--- src/rtl/proc_pkg.sv ---
// rtl/proc_pkg.sv - shared opcode, state and instruction-field definitions for the sequencer
package proc_pkg;

   localparam int OPC_MSB = 9;
   localparam int OPC_LSB = 6;
   localparam int RX_LSB  = 3;
   localparam int RY_LSB  = 0;

   typedef enum logic [3:0] {
      FN_LOAD = 4'b0000,
      FN_COPY = 4'b0001,
      FN_ADD  = 4'b0010,
      FN_SUB  = 4'b0011,
      FN_NEG  = 4'b0100,
      FN_INV  = 4'b0101,
      FN_AND  = 4'b0110,
      FN_OR   = 4'b0111,
      FN_XOR  = 4'b1000,
      FN_LSL  = 4'b1001,
      FN_LSR  = 4'b1010,
      FN_ASR  = 4'b1011
   } alu_fn_e;

   typedef enum logic [1:0] {
      IDLE = 2'd0,
      T1   = 2'd1,
      T2   = 2'd2,
      T3   = 2'd3
   } seq_state_e;

   // Codes above ASR have no operation behind them.
   function automatic logic is_legal(input logic [3:0] opc);
      return opc <= FN_ASR;
   endfunction

endpackage

--- src/rtl/dec3to8.sv ---
// rtl/dec3to8.sv - 3-bit to one-hot-8 decoder with enable
module dec3to8 (
   input  logic       en,
   input  logic [2:0] sel,
   output logic [7:0] onehot
);

   assign onehot = en ? (8'b0000_0001 << sel) : 8'b0000_0000;

endmodule

--- src/rtl/control_sequencer.sv ---
// rtl/control_sequencer.sv - T1..T3 instruction sequencer; ILLEGAL_TRAP_EN makes illegal opcodes a sticky Err trap
module control_sequencer
   import proc_pkg::*;
#(
   parameter int NREG = 8,
   parameter int W    = 10
) (
   input  logic            CLKb,
   input  logic            RSTb,
   input  logic            Exec,
   input  logic [W-1:0]    INSTR,
   output logic            IRin,
   output logic            Ain,
   output logic            Gin,
   output logic            Gout,
   output logic [3:0]      ALUcont,
   output logic [NREG-1:0] Rin,
   output logic [NREG-1:0] Rout,
   output logic            ExtOut,
   output logic            Busy,
   output logic            Done,
   output logic            Err
);

   seq_state_e state, next;
   logic [W-1:0] ir;
   logic         err_q;
   logic [3:0]   opc;
   logic [2:0]   rx, ry;
   logic         rin_en, rout_en;
   logic [2:0]   rout_sel;

   assign opc = ir[OPC_MSB:OPC_LSB];
   assign rx  = ir[RX_LSB+2:RX_LSB];
   assign ry  = ir[RY_LSB+2:RY_LSB];

   always_ff @(negedge CLKb) begin
      if (!RSTb) begin
         state <= IDLE;
         ir    <= '0;
      end else begin
         state <= next;
         if (IRin) ir <= INSTR;
      end
   end

`ifdef ILLEGAL_TRAP_EN
   always_ff @(negedge CLKb) begin
      if (!RSTb)
         err_q <= 1'b0;
      else if (state == T1 && !is_legal(opc))
         err_q <= 1'b1;
   end
`else
   assign err_q = 1'b0;
`endif

   always_comb begin
      next     = state;
      IRin     = 1'b0;
      Ain      = 1'b0;
      Gin      = 1'b0;
      Gout     = 1'b0;
      ALUcont  = 4'b0000;
      ExtOut   = 1'b0;
      Done     = 1'b0;
      rin_en   = 1'b0;
      rout_en  = 1'b0;
      rout_sel = ry;
      case (state)
         IDLE: begin
            if (Exec && !err_q) begin
               IRin = 1'b1;
               next = T1;
            end
         end
         T1: begin
            next = T2;
            case (opc)
               FN_LOAD: begin
                  ExtOut = 1'b1;
                  rin_en = 1'b1;
                  Done   = 1'b1;
                  next   = IDLE;
               end
               FN_COPY: begin
                  rout_en = 1'b1;
                  rin_en  = 1'b1;
                  Done    = 1'b1;
                  next    = IDLE;
               end
               FN_ADD, FN_SUB, FN_AND, FN_OR, FN_XOR: begin
                  rout_en = 1'b1;
                  Ain     = 1'b1;
               end
               // Unary ops load Rx into the temp; the ALU then works on the temp alone.
               FN_NEG, FN_INV: begin
                  rout_en  = 1'b1;
                  rout_sel = rx;
                  Ain      = 1'b1;
               end
               FN_LSL, FN_LSR, FN_ASR: ;
               default: begin
                  Done = 1'b1;
                  next = IDLE;
               end
            endcase
         end
         T2: begin
            Gin      = 1'b1;
            ALUcont  = opc;
            rout_sel = rx;
            rout_en  = !(opc == FN_NEG || opc == FN_INV);
            next     = T3;
         end
         T3: begin
            Gout   = 1'b1;
            rin_en = 1'b1;
            Done   = 1'b1;
            next   = IDLE;
         end
         default: next = IDLE;
      endcase
   end

   assign Busy = (state != IDLE);
   assign Err  = err_q;

   dec3to8 u_rin_dec (
      .en     (rin_en),
      .sel    (rx),
      .onehot (Rin)
   );

   dec3to8 u_rout_dec (
      .en     (rout_en),
      .sel    (rout_sel),
      .onehot (Rout)
   );

endmodule
--- config.mk ---
export PLATFORM = asap7
export DESIGN_NAME = control_sequencer
export DESIGN_NICKNAME = d
export VERILOG_FILES = /design/src/rtl/proc_pkg.sv /design/src/rtl/dec3to8.sv /design/src/rtl/control_sequencer.sv
export SDC_FILE = /design/constraint.sdc
export NUM_CORES = 1
export LEC_CHECK = 0
export ABC_AREA = 0
export BUFFER_PORTS_ARGS = -buffer_cell BUFx2_ASAP7_75t_R
export CELL_PAD_IN_SITES_DETAIL_PLACEMENT = 1
export CELL_PAD_IN_SITES_GLOBAL_PLACEMENT = 1
export CORE_MARGIN = 1.2
export CORE_UTILIZATION = 37
export CORNER = BC
export DETAILED_ROUTE_END_ITERATION = 7
export GPL_TIMING_DRIVEN = 0
export PLACE_DENSITY = 0.92
export SLEW_MARGIN = 10
export SYNTH_ARGS = -nofsm -noshare
export SYNTH_HDL_FRONTEND = slang
export SYNTH_SLANG_ARGS = --single-unit
--- constraint.sdc ---
# times in ps, capacitances in fF
create_clock -name CLKb -period 247 [get_ports CLKb]
set_input_delay 49.4 -clock CLKb [delete_from_list [all_inputs] [get_ports CLKb]]
set_output_delay 49.4 -clock CLKb [all_outputs]
set_load 2 [all_outputs]
--- asap7_excerpts/config.mk ---
# From asap7/config.mk (excerpt)
# The design's config.mk overrides what is set with ?=.
export DONT_USE_CELLS          = *x1p*_ASAP7* *xp*_ASAP7*
export DONT_USE_CELLS          += SDF* ICG*
export IO_PLACER_H             ?= M4
export IO_PLACER_V             ?= M5
export PLACE_DENSITY ?= 0.60
export MIN_ROUTING_LAYER       ?= M2
export MIN_CLK_ROUTING_LAYER   ?= M4
export MAX_ROUTING_LAYER       ?= M7
--- asap7_excerpts/tech.lef ---
# From asap7/lef/asap7_tech_1x_201209.lef (excerpt)
LAYER M1
  TYPE ROUTING ;
  DIRECTION VERTICAL ;
  PITCH 0.036 ;
  WIDTH 0.018 ;
END M1
LAYER M2
  TYPE ROUTING ;
  DIRECTION HORIZONTAL ;
  WIDTH 0.018 ;
  PITCH 0.045 0.036 ;
END M2
LAYER M3
  TYPE ROUTING ;
  DIRECTION VERTICAL ;
  PITCH 0.036 ;
  WIDTH 0.018 ;
END M3
LAYER M4
  TYPE ROUTING ;
  DIRECTION HORIZONTAL ;
  PITCH 0.048 ;
  WIDTH 0.024 ;
END M4
LAYER M5
  TYPE ROUTING ;
  DIRECTION VERTICAL ;
  PITCH 0.048 ;
  WIDTH 0.024 ;
END M5
LAYER M6
  TYPE ROUTING ;
  DIRECTION HORIZONTAL ;
  PITCH 0.064 ;
  WIDTH 0.032 ;
END M6
LAYER M7
  TYPE ROUTING ;
  DIRECTION VERTICAL ;
  PITCH 0.064 ;
  WIDTH 0.032 ;
  TYPE ROUTING ;
  DIRECTION VERTICAL ;
END M7
# From asap7/lef/asap7sc7p5t_28_R_1x_220121a.lef (excerpt)
SITE asap7sc7p5t
  CLASS CORE ;
  SIZE 0.054 BY 0.270 ;
END asap7sc7p5t
--- asap7_excerpts/setRC.tcl ---
# From asap7/setRC.tcl (excerpt)
# kohm/um and fF/um, for estimates until the routed wires are extracted.
set_layer_rc -layer M2 -resistance 4.62311E-02 -capacitance 1.84542E-01
set_layer_rc -layer M3 -resistance 3.63251E-02 -capacitance 1.53955E-01
set_layer_rc -layer M4 -resistance 2.03083E-02 -capacitance 1.89434E-01
set_layer_rc -layer M5 -resistance 1.93005E-02 -capacitance 1.71593E-01
set_layer_rc -layer M6 -resistance 1.18619E-02 -capacitance 1.76146E-01
set_layer_rc -layer M7 -resistance 1.25311E-02 -capacitance 1.47030E-01
set_wire_rc -signal -resistance 3.23151E-02 -capacitance 1.73323E-01
set_wire_rc -clock -resistance 5.13971E-02 -capacitance 1.44549E-01
--- asap7_excerpts/cells.lib ---
/* An excerpt, not the whole library; the values are those that the flow read. It holds, for a
   selection of cell families, the type with the most total area after synthesis of the first run.
   The tables are samples, cut to their first index points. All files have the units and conditions
   of the first. Everything else is left out. */
/* asap7/lib/NLDM/asap7sc7p5t_OA_RVT_FF_nldm_211120.lib.gz */
library (asap7sc7p5t_OA_RVT_FF_nldm_211120) {
  delay_model : table_lookup;
  capacitive_load_unit (1,ff);
  leakage_power_unit : "1pW";
  time_unit : "1ps";
  voltage_unit : "1V";
  nom_temperature : 0;
  nom_voltage : 0.77;
  operating_conditions (PVT_0P77V_0C) {
    process : 1;
    temperature : 0;
    voltage : 0.77;
  }
  cell (OA211x2_ASAP7_75t_R) {
    area : 0.11664;
    leakage_power () {
      value : 109.87;
    }
    pin (Y) {
      direction : output;
      function : "(A1 * B * C) + (A2 * B * C)";
    }
    pin (A1) {
      direction : input;
      capacitance : 0.541166;
    }
    pin (A2) {
      direction : input;
      capacitance : 0.570419;
    }
    pin (B) {
      direction : input;
      capacitance : 0.437017;
    }
    pin (C) {
      direction : input;
      capacitance : 0.447261;
    }
  }
}
/* asap7/lib/NLDM/asap7sc7p5t_SIMPLE_RVT_FF_nldm_211120.lib.gz */
library (asap7sc7p5t_SIMPLE_RVT_FF_nldm_250407) {
  cell (OR3x1_ASAP7_75t_R) {
    area : 0.08748;
    cell_leakage_power : 72.8067;
    leakage_power () {
      value : 72.8067;
    }
    pin (Y) {
      direction : output;
      function : "(A) + (B) + (C)";
    }
    pin (A) {
      direction : input;
      capacitance : 0.653695;
    }
    pin (B) {
      direction : input;
      capacitance : 0.613187;
    }
    pin (C) {
      direction : input;
      capacitance : 0.646268;
    }
  }
}
/* asap7/lib/NLDM/asap7sc7p5t_SEQ_RVT_FF_nldm_220123.lib */
library (asap7sc7p5t_SEQ_RVT_FF_nldm_220123) {
  power_lut_template (passive_power_template_7x1) {
    variable_1 : input_transition_time;
  }
  cell (DFFLQNx1_ASAP7_75t_R) {
    area : 0.2916;
    leakage_power () {
      value : 150.698;
    }
    pin (QN) {
      direction : output;
      function : "IQN";
    }
    pin (CLK) {
      direction : input;
      capacitance : 0.522936;
      internal_power () {
        when : "(!D * !QN)";
        rise_power (passive_power_template_7x1) {
          index_1 ("5, 10, 20");
          values ( \
            "0.541535, 0.53598, 0.530425" \
          );
        }
      }
    }
    pin (D) {
      direction : input;
      capacitance : 0.620617;
    }
    ff (IQN,IQNN) {
      clocked_on : "!CLK";
      next_state : "!D";
    }
  }
}
### Word level (Yosys, flattened, before mapping)

Cells that the tools add are included.

* bits of input ports: 13
* word-level logic and storage cells: 51
* bits in registers: 12

* eq/ne operators: 15
* muxes and demuxes: 22
* shift operators: 2
* reduce and logical (&&, ||, !) cells: 10

Operators by type and width (number)
* $eq 4x3->1 const B: 4
* $eq 4x4->1 const B: 4
* $mux 8: 2
* $shl 1x3->8 const A: 2
* $mux 1: 11
* $reduce_or 10->1: 1
* $eq 4x2->1 const B: 2
* $pmux 2 s4: 1
* $reduce_or 8->1: 1
* $reduce_or 7->1: 1
* $pmux 1 s2: 3
* $pmux 3 s2: 1
* $eq 2x2->1 const B: 2
* $eq 4x1->1 const B: 1
* $logic_not 4->1: 1
* $mux 2: 2
* $mux 4: 1
* $reduce_or 2->1: 2
* $mux 3: 1
* $eq 2x1->1 const B: 1
* $logic_not 2->1: 1
* $ne 2x2->1 const B: 1
* $reduce_bool 2->1: 1
* $logic_not 1->1: 1
* $logic_or 1x1->1: 1

### Depth between registers and ports, before layout

Gate-level depths: netlist of the first run.

* depth in word-level cells: 6
* mapped depth: 6

### Cells and area by module

A second synthesis of the first run with hierarchy kept.

* cells, all modules: 119
* area total of the unflattened synthesis: 13.749 um^2

By module, submodules not included
* control_sequencer: cells an instance 95, instances 1, area each 11.474 um^2, sequential area each 3.499 um^2
* dec3to8: cells an instance 12, instances 2, area each 1.137 um^2, sequential area each 0.000 um^2

### Use of the excerpt's cells after synthesis of the first run

Instances and area
* DFFLQNx1: number 12, area of all instances 3.499 um^2
* OA211x2: number 19, area of all instances 2.216 um^2
* OR3x1: number 12, area of all instances 1.050 um^2
* types not in the excerpt (23): number 79, area of all instances 7.028 um^2
* all cells: number 122, area of all instances 13.793 um^2

==> results of run 1 <==
worst max path at each step:
stage / from / to / slack [ps] / cells past startpoint
3_5_place_dp: state[0] / Rout[5] / -104 / 5
5_1_grt: state[0] / Rout[4] / -131 / 5
6_report: state[0] / Rout[4] / -126 / 5
3_3_place_gp: state[0] / Rout[4] / -103 / 5
4_1_cts: state[0] / Rout[5] / -124 / 5
2_1_floorplan: state[0] / Rout[4] / -84 / 4
flip-flops by register name, indices dropped and copies added (netlist names):
| register | count |
|---|---|
| ir | 10 |
| state | 2 |
final cells by class:
type | count | area, um^2 | share of cell area, %
tap | 44 | 1.28 | 5.77
sequential | 12 | 3.53 | 15.9
buffer | 8 | 1.02 | 4.59
timing repair buffer | 62 | 5.93 | 26.7
tie | 1 | 0.0437 | 0.197
clock buffer | 4 | 0.292 | 1.31
multi-input combinational | 88 | 9.32 | 41.9
inverter | 14 | 0.831 | 3.74
per-layer routing:
| layer | routed length, um | global-route usage [%] | part of all wire, % | vias up |
|---|---|---|---|---|
| M7 | 0 | 0 | 0 | - |
| M6 | 0 | 0 | 0 | 0 |
| M5 | 15 | 1.79 | 3.1 | 0 |
| M4 | 46 | 2.72 | 9.4 | 16 |
| M3 | 256 | 19.1 | 52 | 104 |
| M2 | 170 | 16.0 | 35 | 834 |
| M1 | - | - | - | 584 |
layout by cell type, fill, tap and decap left out, drive strengths merged, types with 2 or more instances in the layout:
cell type	synthesis	final
OA21	8	8
AND4	5	5
AO21	2	2
AND3	9	9
OR3	12	12
OR4	2	3
INV	14	14
NAND2	5	5
AND5	7	7
BUF	8	74
DFFLQN	12	12
AND2	8	8
NOR2	6	6
OA211	19	19
timing repair:
| item | CTS | global route |
|---|---|---|
| endpoints found under the setup margin | 27 | 36 |
| pin swaps | 20 | 12 |
| resized for setup | 46 | 13 |
| setup buffers | 20 | 5 |
| cloned | 1 | 0 |
per-stage QoR:
step,power (mW),cell area [um^2],cells,hold slack [ps],util (%)
6_report,0.283,22.2,233,61.6,61.9
5_1_grt,0.292,22.2,233,61.9,61.9
4_1_cts,0.274,21.6,230,59.8,60.2
3_5_place_dp,0.195,18.2,205,60.5,50.7
3_3_place_gp,0.193,18.2,205,59.5,50.7
2_1_floorplan,0.173,14.1,122,57.3,-
logic make-up after synthesis:
family | Yosys count | share of synthesized area, %
AO/OA/AOI/OAI | 31 | 24.9
XOR/XNOR | 1 | 1.16
buffers and inverters | 22 | 10.6
flip-flops | 12 | 25.4
other | 1 | 0.317
AND/OR/NAND/NOR | 55 | 37.6
power by group through the flow:
stage	registers, mW	logic, mW	clock network [mW]
global placement	0.0941	0.0984	0
global route	0.0925	0.149	0.0497
CTS	0.0920	0.135	0.0469
finish	0.0921	0.144	0.0471
floorplan	0.0934	0.0793	0
detailed placement	0.0946	0.101	0
worst min-delay path, stage by stage, from the launching register on:
cell and delay, ps:
DFFLQNx1 41, INVx1 11, OA211x2 21
==> run summary, run 1 <==
status: complete, but fails checks
violated checks: negative setup slack
worst-path fanout max: 8
first-pass GRT wire length: 735 um
reg2reg setup slack: 74 ps
gr usage total: 8.28%
number of nets in the layout: 203
row count: 22
CTS tree: done
post-synthesis sequential area ratio: 25.4%
RSZ-0062 raised after global routing: yes
syn avg cell area: 0.113 um^2
Setup Total Neg Slack: -2761 ps
Net Sw Frac: 35.5%
Synth top area share: 25.4%
RD Place Congestion: 0.503
vias per cell: 6.60
# diodes: 0
core area: 35.9 um^2
Crit. End Element: output pin
worst r2r path cells: 7
Post-Syn Nets: 135
dpl ws: -104 ps
Syn Std Cell Area: 13.8 um^2
worst skew pair latency: 31 ps
synth unique cells: 26
worst r2r src: state[1]
htree depth: 1
Main synth FF type: DFFLQNx1
Worst Path Buf+Inv: 2
gr ovfl total: 0
via count: 1538
largest cells by area after synthesis: DFFLQNx1, OA211x2, OR3x1, AND5x1, OA21x2
cell count after synthesis: 122
Clk pwr share: 16.6%
remaining antenna violation count: 0
final routed DRC violation total: 0
drt total wl: 488 um
IO Port Bufs: 39
final count of negative-setup-slack endpoints: 27
hold_buf cts: 0
DRT Pass-1 Iters: 2
setup slack after layout: -126 ps
Hold Path Class: reg -> reg
clk_skew: 2.43 ps
total die area: 72.3 um^2
CTS buffer count: 3
Hold Fails Final Rpt: 0
Critical Path AT: 323 ps
ys async rst share: 0%
commonest cells in the synthesized netlist: OA211x2, DFFLQNx1, INVx1, OR3x1, AND3x1
clk buf depth: 2
Filler Cells Inserted: 305
Worst Hold Path EP: ir[6]
MaxCap Viol Count: 0
count leader, synth: OA211x2
share of cells above drive strength 1: 66.7%
CP most frequent cell: OA211x2
clock slew at reported path FFs: 17 ps
top cell family by delay on the critical path: flip-flops
hold-critical path depth: 2
Die Y: 8.51 um
Worst Max-Slew Pin Slew: 43.0 ps
worst vdd ir: 3340 uV
internal power: 0.183 mW
Worst Min Path Start: ir[6]
Top Ports: 41
Psw: 0.100 mW
drt wl/cell: 2.09 um
critical path class: reg -> out
worst-path cell chain: INVx1 -> AND5x2 -> OA211x2 -> OA211x2 -> BUFx3
DIE WIDTH: 8.51 um
# clock sinks: 12
RR Endpoint: ir[1]
Rel. slew slack: 86.6%
Sequential Power Share: 32.5%
crit start category: flop
yosys synthesis warning count: 1
CTS root buf: BUFx2
Final Max Tran Viols: 0
Initial Util: 38.4%
combinational fraction of design power: 50.9%
largest net degree at the start of global routing: 11
Seq cells post-synth: 12
detailed placer's ending HPWL: 311 um
CP max stage delay: 50 ps
Power per Cell Area: 12700 mW/mm^2
Pleak: 17.3 nW
vias in the first global route: 1436
Detailed Route Iter0 Violations: 24
CP max-delay cell: DFFLQNx2
CP required: 198 ps
Synth area leader: DFFLQNx1
synth-to-layout area growth: 61.3%
Power figures use the tool's default switching activity.
==> run 2, diff against run 1 <==
--- a/config.mk
+++ b/config.mk
@@ -10,11 +10,13 @@
 export CELL_PAD_IN_SITES_DETAIL_PLACEMENT = 1
 export CELL_PAD_IN_SITES_GLOBAL_PLACEMENT = 1
 export CORE_MARGIN = 1.2
-export CORE_UTILIZATION = 37
+export CORE_UTILIZATION = 35
 export CORNER = BC
 export DETAILED_ROUTE_END_ITERATION = 7
 export GPL_TIMING_DRIVEN = 0
-export PLACE_DENSITY = 0.92
+export PLACE_DENSITY = 0.89
+export RECOVER_POWER = 50
+export SKIP_LAST_GASP = 1
 export SLEW_MARGIN = 10
 export SYNTH_ARGS = -nofsm -noshare
 export SYNTH_HDL_FRONTEND = slang
==> run summary, run 2 (synthesis results as in run 1) <==
Worst Min Path Start: ir[6]
final count of negative-setup-slack endpoints: 27
worst-path cell chain: BUFx6f -> BUFx3 -> OR3x1 -> AND4x2 -> OA211x2 -> BUFx3
clk_skew: 2.91 ps
worst-path fanout max: 8
fin cells: 232
CP max stage delay: 50 ps
Critical Path AT: 324 ps
clk buf depth: 2
Final Max Tran Viols: 0
most common cell after layout, fill and taps aside: BUFx3
# diodes: 0
reg2reg setup slack: 73 ps
status: complete, but fails checks
CP required: 198 ps
Top Ports: 41
DRT Pass-1 Iters: 4
Hold Fails Final Rpt: 0
Crit. End Element: output pin
Clk pwr share: 17.1%
gr ovfl total: 0
core area: 36.9 um^2
Multi-input gate area: 9.37 um^2
dpl cells: 205
remaining antenna violation count: 0
combinational fraction of design power: 49.6%
largest net degree at the start of global routing: 11
Top Registers: ir (10), state (2)
worst r2r path cells: 7
Initial Util: 37.4%
htree depth: 1
Pleak: 16.3 nW
RD Place Congestion: 0.490
Filler Cells Inserted: 309
internal power: 0.178 mW
via count: 1485
row count: 22
worst skew pair latency: 32 ps
Worst Max-Slew Pin Slew: 42.3 ps
worst vdd ir: 3530 uV
MaxCap Viol Count: 0
detailed placer's ending HPWL: 302 um
CTS buffer count: 3
CP most frequent cell: BUFx3
share of cells above drive strength 1: 66.5%
CTS tree: done
CTS root buf: BUFx2
worst r2r src: state[1]
IO Port Bufs: 39
Hold Path Class: reg -> reg
RR Endpoint: ir[2]
routed length on M2: 186 um
number of nets in the layout: 202
hold-critical path depth: 2
Detailed Route Iter0 Violations: 20
total die area: 75.3 um^2
Net Sw Frac: 35.8%
fin area: 21.7 um^2
drt wl/cell: 2.06 um
routed wl M4: 38 um
top cell family by delay on the critical path: flip-flops
setup slack after layout: -126 ps
critical path class: reg -> out
crit start category: flop
WL M3: 239 um
vias in the first global route: 1478
Die Y: 8.68 um
Sequential Power Share: 33.3%
clock slew at reported path FFs: 17 ps
DIE WIDTH: 8.68 um
Worst Hold Path EP: ir[6]
WHS: 63.7 ps
Power per Cell Area: 12800 mW/mm^2
CP max-delay cell: DFFLQNx2
first-pass GRT wire length: 757 um
Biggest register: ir
violated checks: negative setup slack
Psw: 0.0992 mW
# clock sinks: 12
Worst Path Buf+Inv: 3
placed instance area: 18.2 um^2
register area: 3.53 um^2
Rel. slew slack: 86.8%
gr usage total: 7.82%
final routed DRC violation total: 0
RSZ-0062 raised after global routing: yes
vias per cell: 6.40
most frequent cells in the layout: BUFx3, BUFx2, OA211x2
drt total wl: 477 um
synth-to-layout area growth: 57.2%
max reg flops: 10
## run 2: changes by cell type in the layout (fill, tap and decap cells not counted), sizes merged
| cell | change |
|---|---|
| BUF | -1 |
## run 2: worst register-to-register path, stage delays in order (launching register included)
cell      delay [ps]
DFFLQNx1          42
BUFx6f            18
BUFx4f            15
NAND2x2            8
BUFx6f            14
BUFx3             17
OR3x1             24
OA211x2           26
## run 2: repair_timing
action,4_1_cts,5_1_grt
hold buffers,0,0
setup endpoints to repair,27,36
pin swaps,23,8
cloned,1,0
setup buffers,21,1
resized for setup,38,2
## run 2: routing by layer
| layer | track usage, % | up-vias | share of wire [%] |
|---|---|---|---|
| M4 | 2.79 | 14 | 8.0 |
| M2 | 16.0 | 818 | 39 |
| M6 | 0 | 0 | 0 |
| M5 | 2.01 | 0 | 2.7 |
| M1 | - | 582 | - |
| M7 | 0 | - | 0 |
| M3 | 16.9 | 71 | 50 |
## run 2: cell type report
cell class                 count  share of cell area, %
clock buffer                   4                   1.34
tap                           44                   5.92
multi-input combinational     88                   43.2
buffer                         8                   4.71
timing repair buffer          61                   24.5
sequential                    12                   16.3
tie                            1                  0.202
inverter                      14                   3.77
## run 2: how the worst max path moves through the flow
stage,startpoint,to,slack (ps),cells past startpoint
floorplan,state[0],Rout[4],-84,4
global placement,state[0],Rout[4],-103,5
detailed placement,state[0],Rout[5],-106,5
CTS,state[0],Rout[5],-124,5
global route,ir[9],Rout[7],-131,6
finish,state[0],Rout[5],-126,6
## run 2: through the flow
step	setup WS [ps]	util (%)	power [mW]	TNS, ps
after floorplan	-84.0	-	0.173	-1277
after global placement	-103	49.4	0.193	-1928
after detailed placement	-106	49.4	0.195	-2003
after CTS	-124	58.4	0.272	-2735
after global routing	-131	58.8	0.284	-2935
final	-126	58.8	0.277	-2810
## run 2: power by group through the flow
stage | combinational [mW] | clock [mW] | sequential, mW
floorplan | 0.0793 | 0 | 0.0934
global placement | 0.0985 | 0 | 0.0941
finish | 0.137 | 0.0473 | 0.0921
global route | 0.143 | 0.0494 | 0.0925
CTS | 0.133 | 0.0470 | 0.0917
detailed placement | 0.100 | 0 | 0.0945
==> run 3, diff against run 2 <==
--- a/config.mk
+++ b/config.mk
@@ -10,11 +10,11 @@
 export CELL_PAD_IN_SITES_DETAIL_PLACEMENT = 1
 export CELL_PAD_IN_SITES_GLOBAL_PLACEMENT = 1
 export CORE_MARGIN = 1.2
-export CORE_UTILIZATION = 35
+export CORE_UTILIZATION = 37
 export CORNER = BC
 export DETAILED_ROUTE_END_ITERATION = 7
 export GPL_TIMING_DRIVEN = 0
-export PLACE_DENSITY = 0.89
+export PLACE_DENSITY = 0.92
 export RECOVER_POWER = 50
 export SKIP_LAST_GASP = 1
 export SLEW_MARGIN = 10
==> run summary, run 3 (synthesis results as in run 1) <==
M3 GRT Util: 18.5%
worst vdd ir: 3720 uV
setup slack after layout: -126 ps
Rel. slew slack: 86.6%
dpl ws: -104 ps
Worst Path Buf+Inv: 3
core area: 35.9 um^2
first-pass GRT wire length: 718 um
# diodes: 0
Pleak: 17.1 nW
worst r2r path cells: 7
CTS tree: done
CTS root buf: BUFx2
top cell family by delay on the critical path: compound AO/OA/AOI/OAI gates
hold-critical path depth: 2
CP required: 198 ps
CTS buffer count: 3
violated checks: negative setup slack
final count of negative-setup-slack endpoints: 27
WP depth: 6
clk buf depth: 2
status: complete, but fails checks
synth-to-layout area growth: 61.3%
most frequent cells in the layout: BUFx3, BUFx2, OA211x2
# clock sinks: 12
Detailed Route Iter0 Violations: 16
Crit. End Element: output pin
M4 Track Usage GR: 2.49%
Top Registers: ir (10), state (2)
M2 GRT Util: 15.8%
Biggest register: ir
IO Port Bufs: 39
Top Ports: 41
critical path class: reg -> out
Worst Max-Slew Pin Slew: 42.7 ps
max reg flops: 10
global route hottest layer: M3
hold_buf cts: 0
worst-path fanout max: 5
vias in the first global route: 1418
worst skew pair latency: 31 ps
DIE WIDTH: 8.51 um
CP max stage delay: 41 ps
gr usage total: 8.09%
Initial Util: 38.4%
clock slew at reported path FFs: 16 ps
RD Place Congestion: 0.503
Die Y: 8.51 um
clk_skew: 2.22 ps
total die area: 72.3 um^2
MaxCap Viol Count: 0
remaining antenna violation count: 0
most common cell after layout, fill and taps aside: BUFx3
drt wl/cell: 2.15 um
RSZ-0062 raised after global routing: yes
gr ovfl total: 0
DRT Pass-1 Iters: 3
worst-path cell chain: BUFx6f -> INVx6 -> OR4x2 -> AO21x1 -> OA211x2 -> BUFx3
vias per cell: 6.42
Final Max Tran Viols: 0
fin cells: 236
fin util: 61.9%
detailed placer's ending HPWL: 311 um
share of cells above drive strength 1: 67.7%
Hold Path Class: reg -> reg
Power per Cell Area: 12700 mW/mm^2
dpl cells: 205
crit start category: flop
Setup Total Neg Slack: -2823 ps
CP max-delay cell: DFFLQNx1
largest net degree at the start of global routing: 11
row count: 22
htree depth: 1
Critical Path AT: 324 ps
number of nets in the layout: 206
via count: 1516
Hold Fails Final Rpt: 0
drt total wl: 508 um
final routed DRC violation total: 0
==> run 3: changes by cell type in the layout (fill, tap and decap cells not counted), sizes merged <==
cell  delta
BUF      +4
==> run 3: tightest hold or removal path, stage by stage (launching register included) <==
cell and delay, ps:
DFFLQNx1 40, INVx1 11, OA211x2 21
==> run 3: what timing repair did <==
action	in CTS	in global routing
gates resized for setup	40	11
endpoints found under the hold margin	0	0
gates cloned	1	0
setup buffers	20	7
pin swaps	19	13
setup endpoints to repair	27	36
==> run 3: final cells by class <==
type,instances,area [um^2]
Timing Repair Buffer,65,5.95
Multi-Input combinational cell,88,9.32
Tap cell,44,1.28
Buffer,8,1.02
Fill cell,294,13.7
Tie cell,1,0.0437
Sequential cell,12,3.53
Clock buffer,4,0.292
Inverter,14,0.816
==> run 3: per-stage QoR <==
stage | cell area, um^2 | hold slack, ps | total power, mW
finish | 22.2 | 60.3 | 0.282
global placement | 18.2 | 59.5 | 0.193
CTS | 21.5 | 59.8 | 0.271
detailed placement | 18.2 | 60.5 | 0.195
floorplan | 14.1 | 57.3 | 0.173
global route | 22.2 | 61.7 | 0.291
==> run 3: where the power goes <==
group	total, mW	switching, mW	leakage [nW]	internal (mW)
Combinational	0.143	0.0659	14.9	0.0771
Clock	0.0467	0.0252	0.174	0.0215
Sequential	0.0927	0.00992	2.01	0.0827
==> run 3: worst paths after layout <==
check | start | to | slack (ps)
max | state[1] | Rout[5] | -126
min | ir[6] | ir[6] | 60
max reg2reg | state[1] | ir[8] | 70
min reg2reg | ir[6] | ir[6] | 60
==> run 3: per-layer routing <==
metal | wire [um] | share of wire (%)
M7 | 0 | 0
M6 | 0 | 0
M2 | 182 | 36
M4 | 47 | 9.3
M3 | 267 | 53
M5 | 10 | 2.0
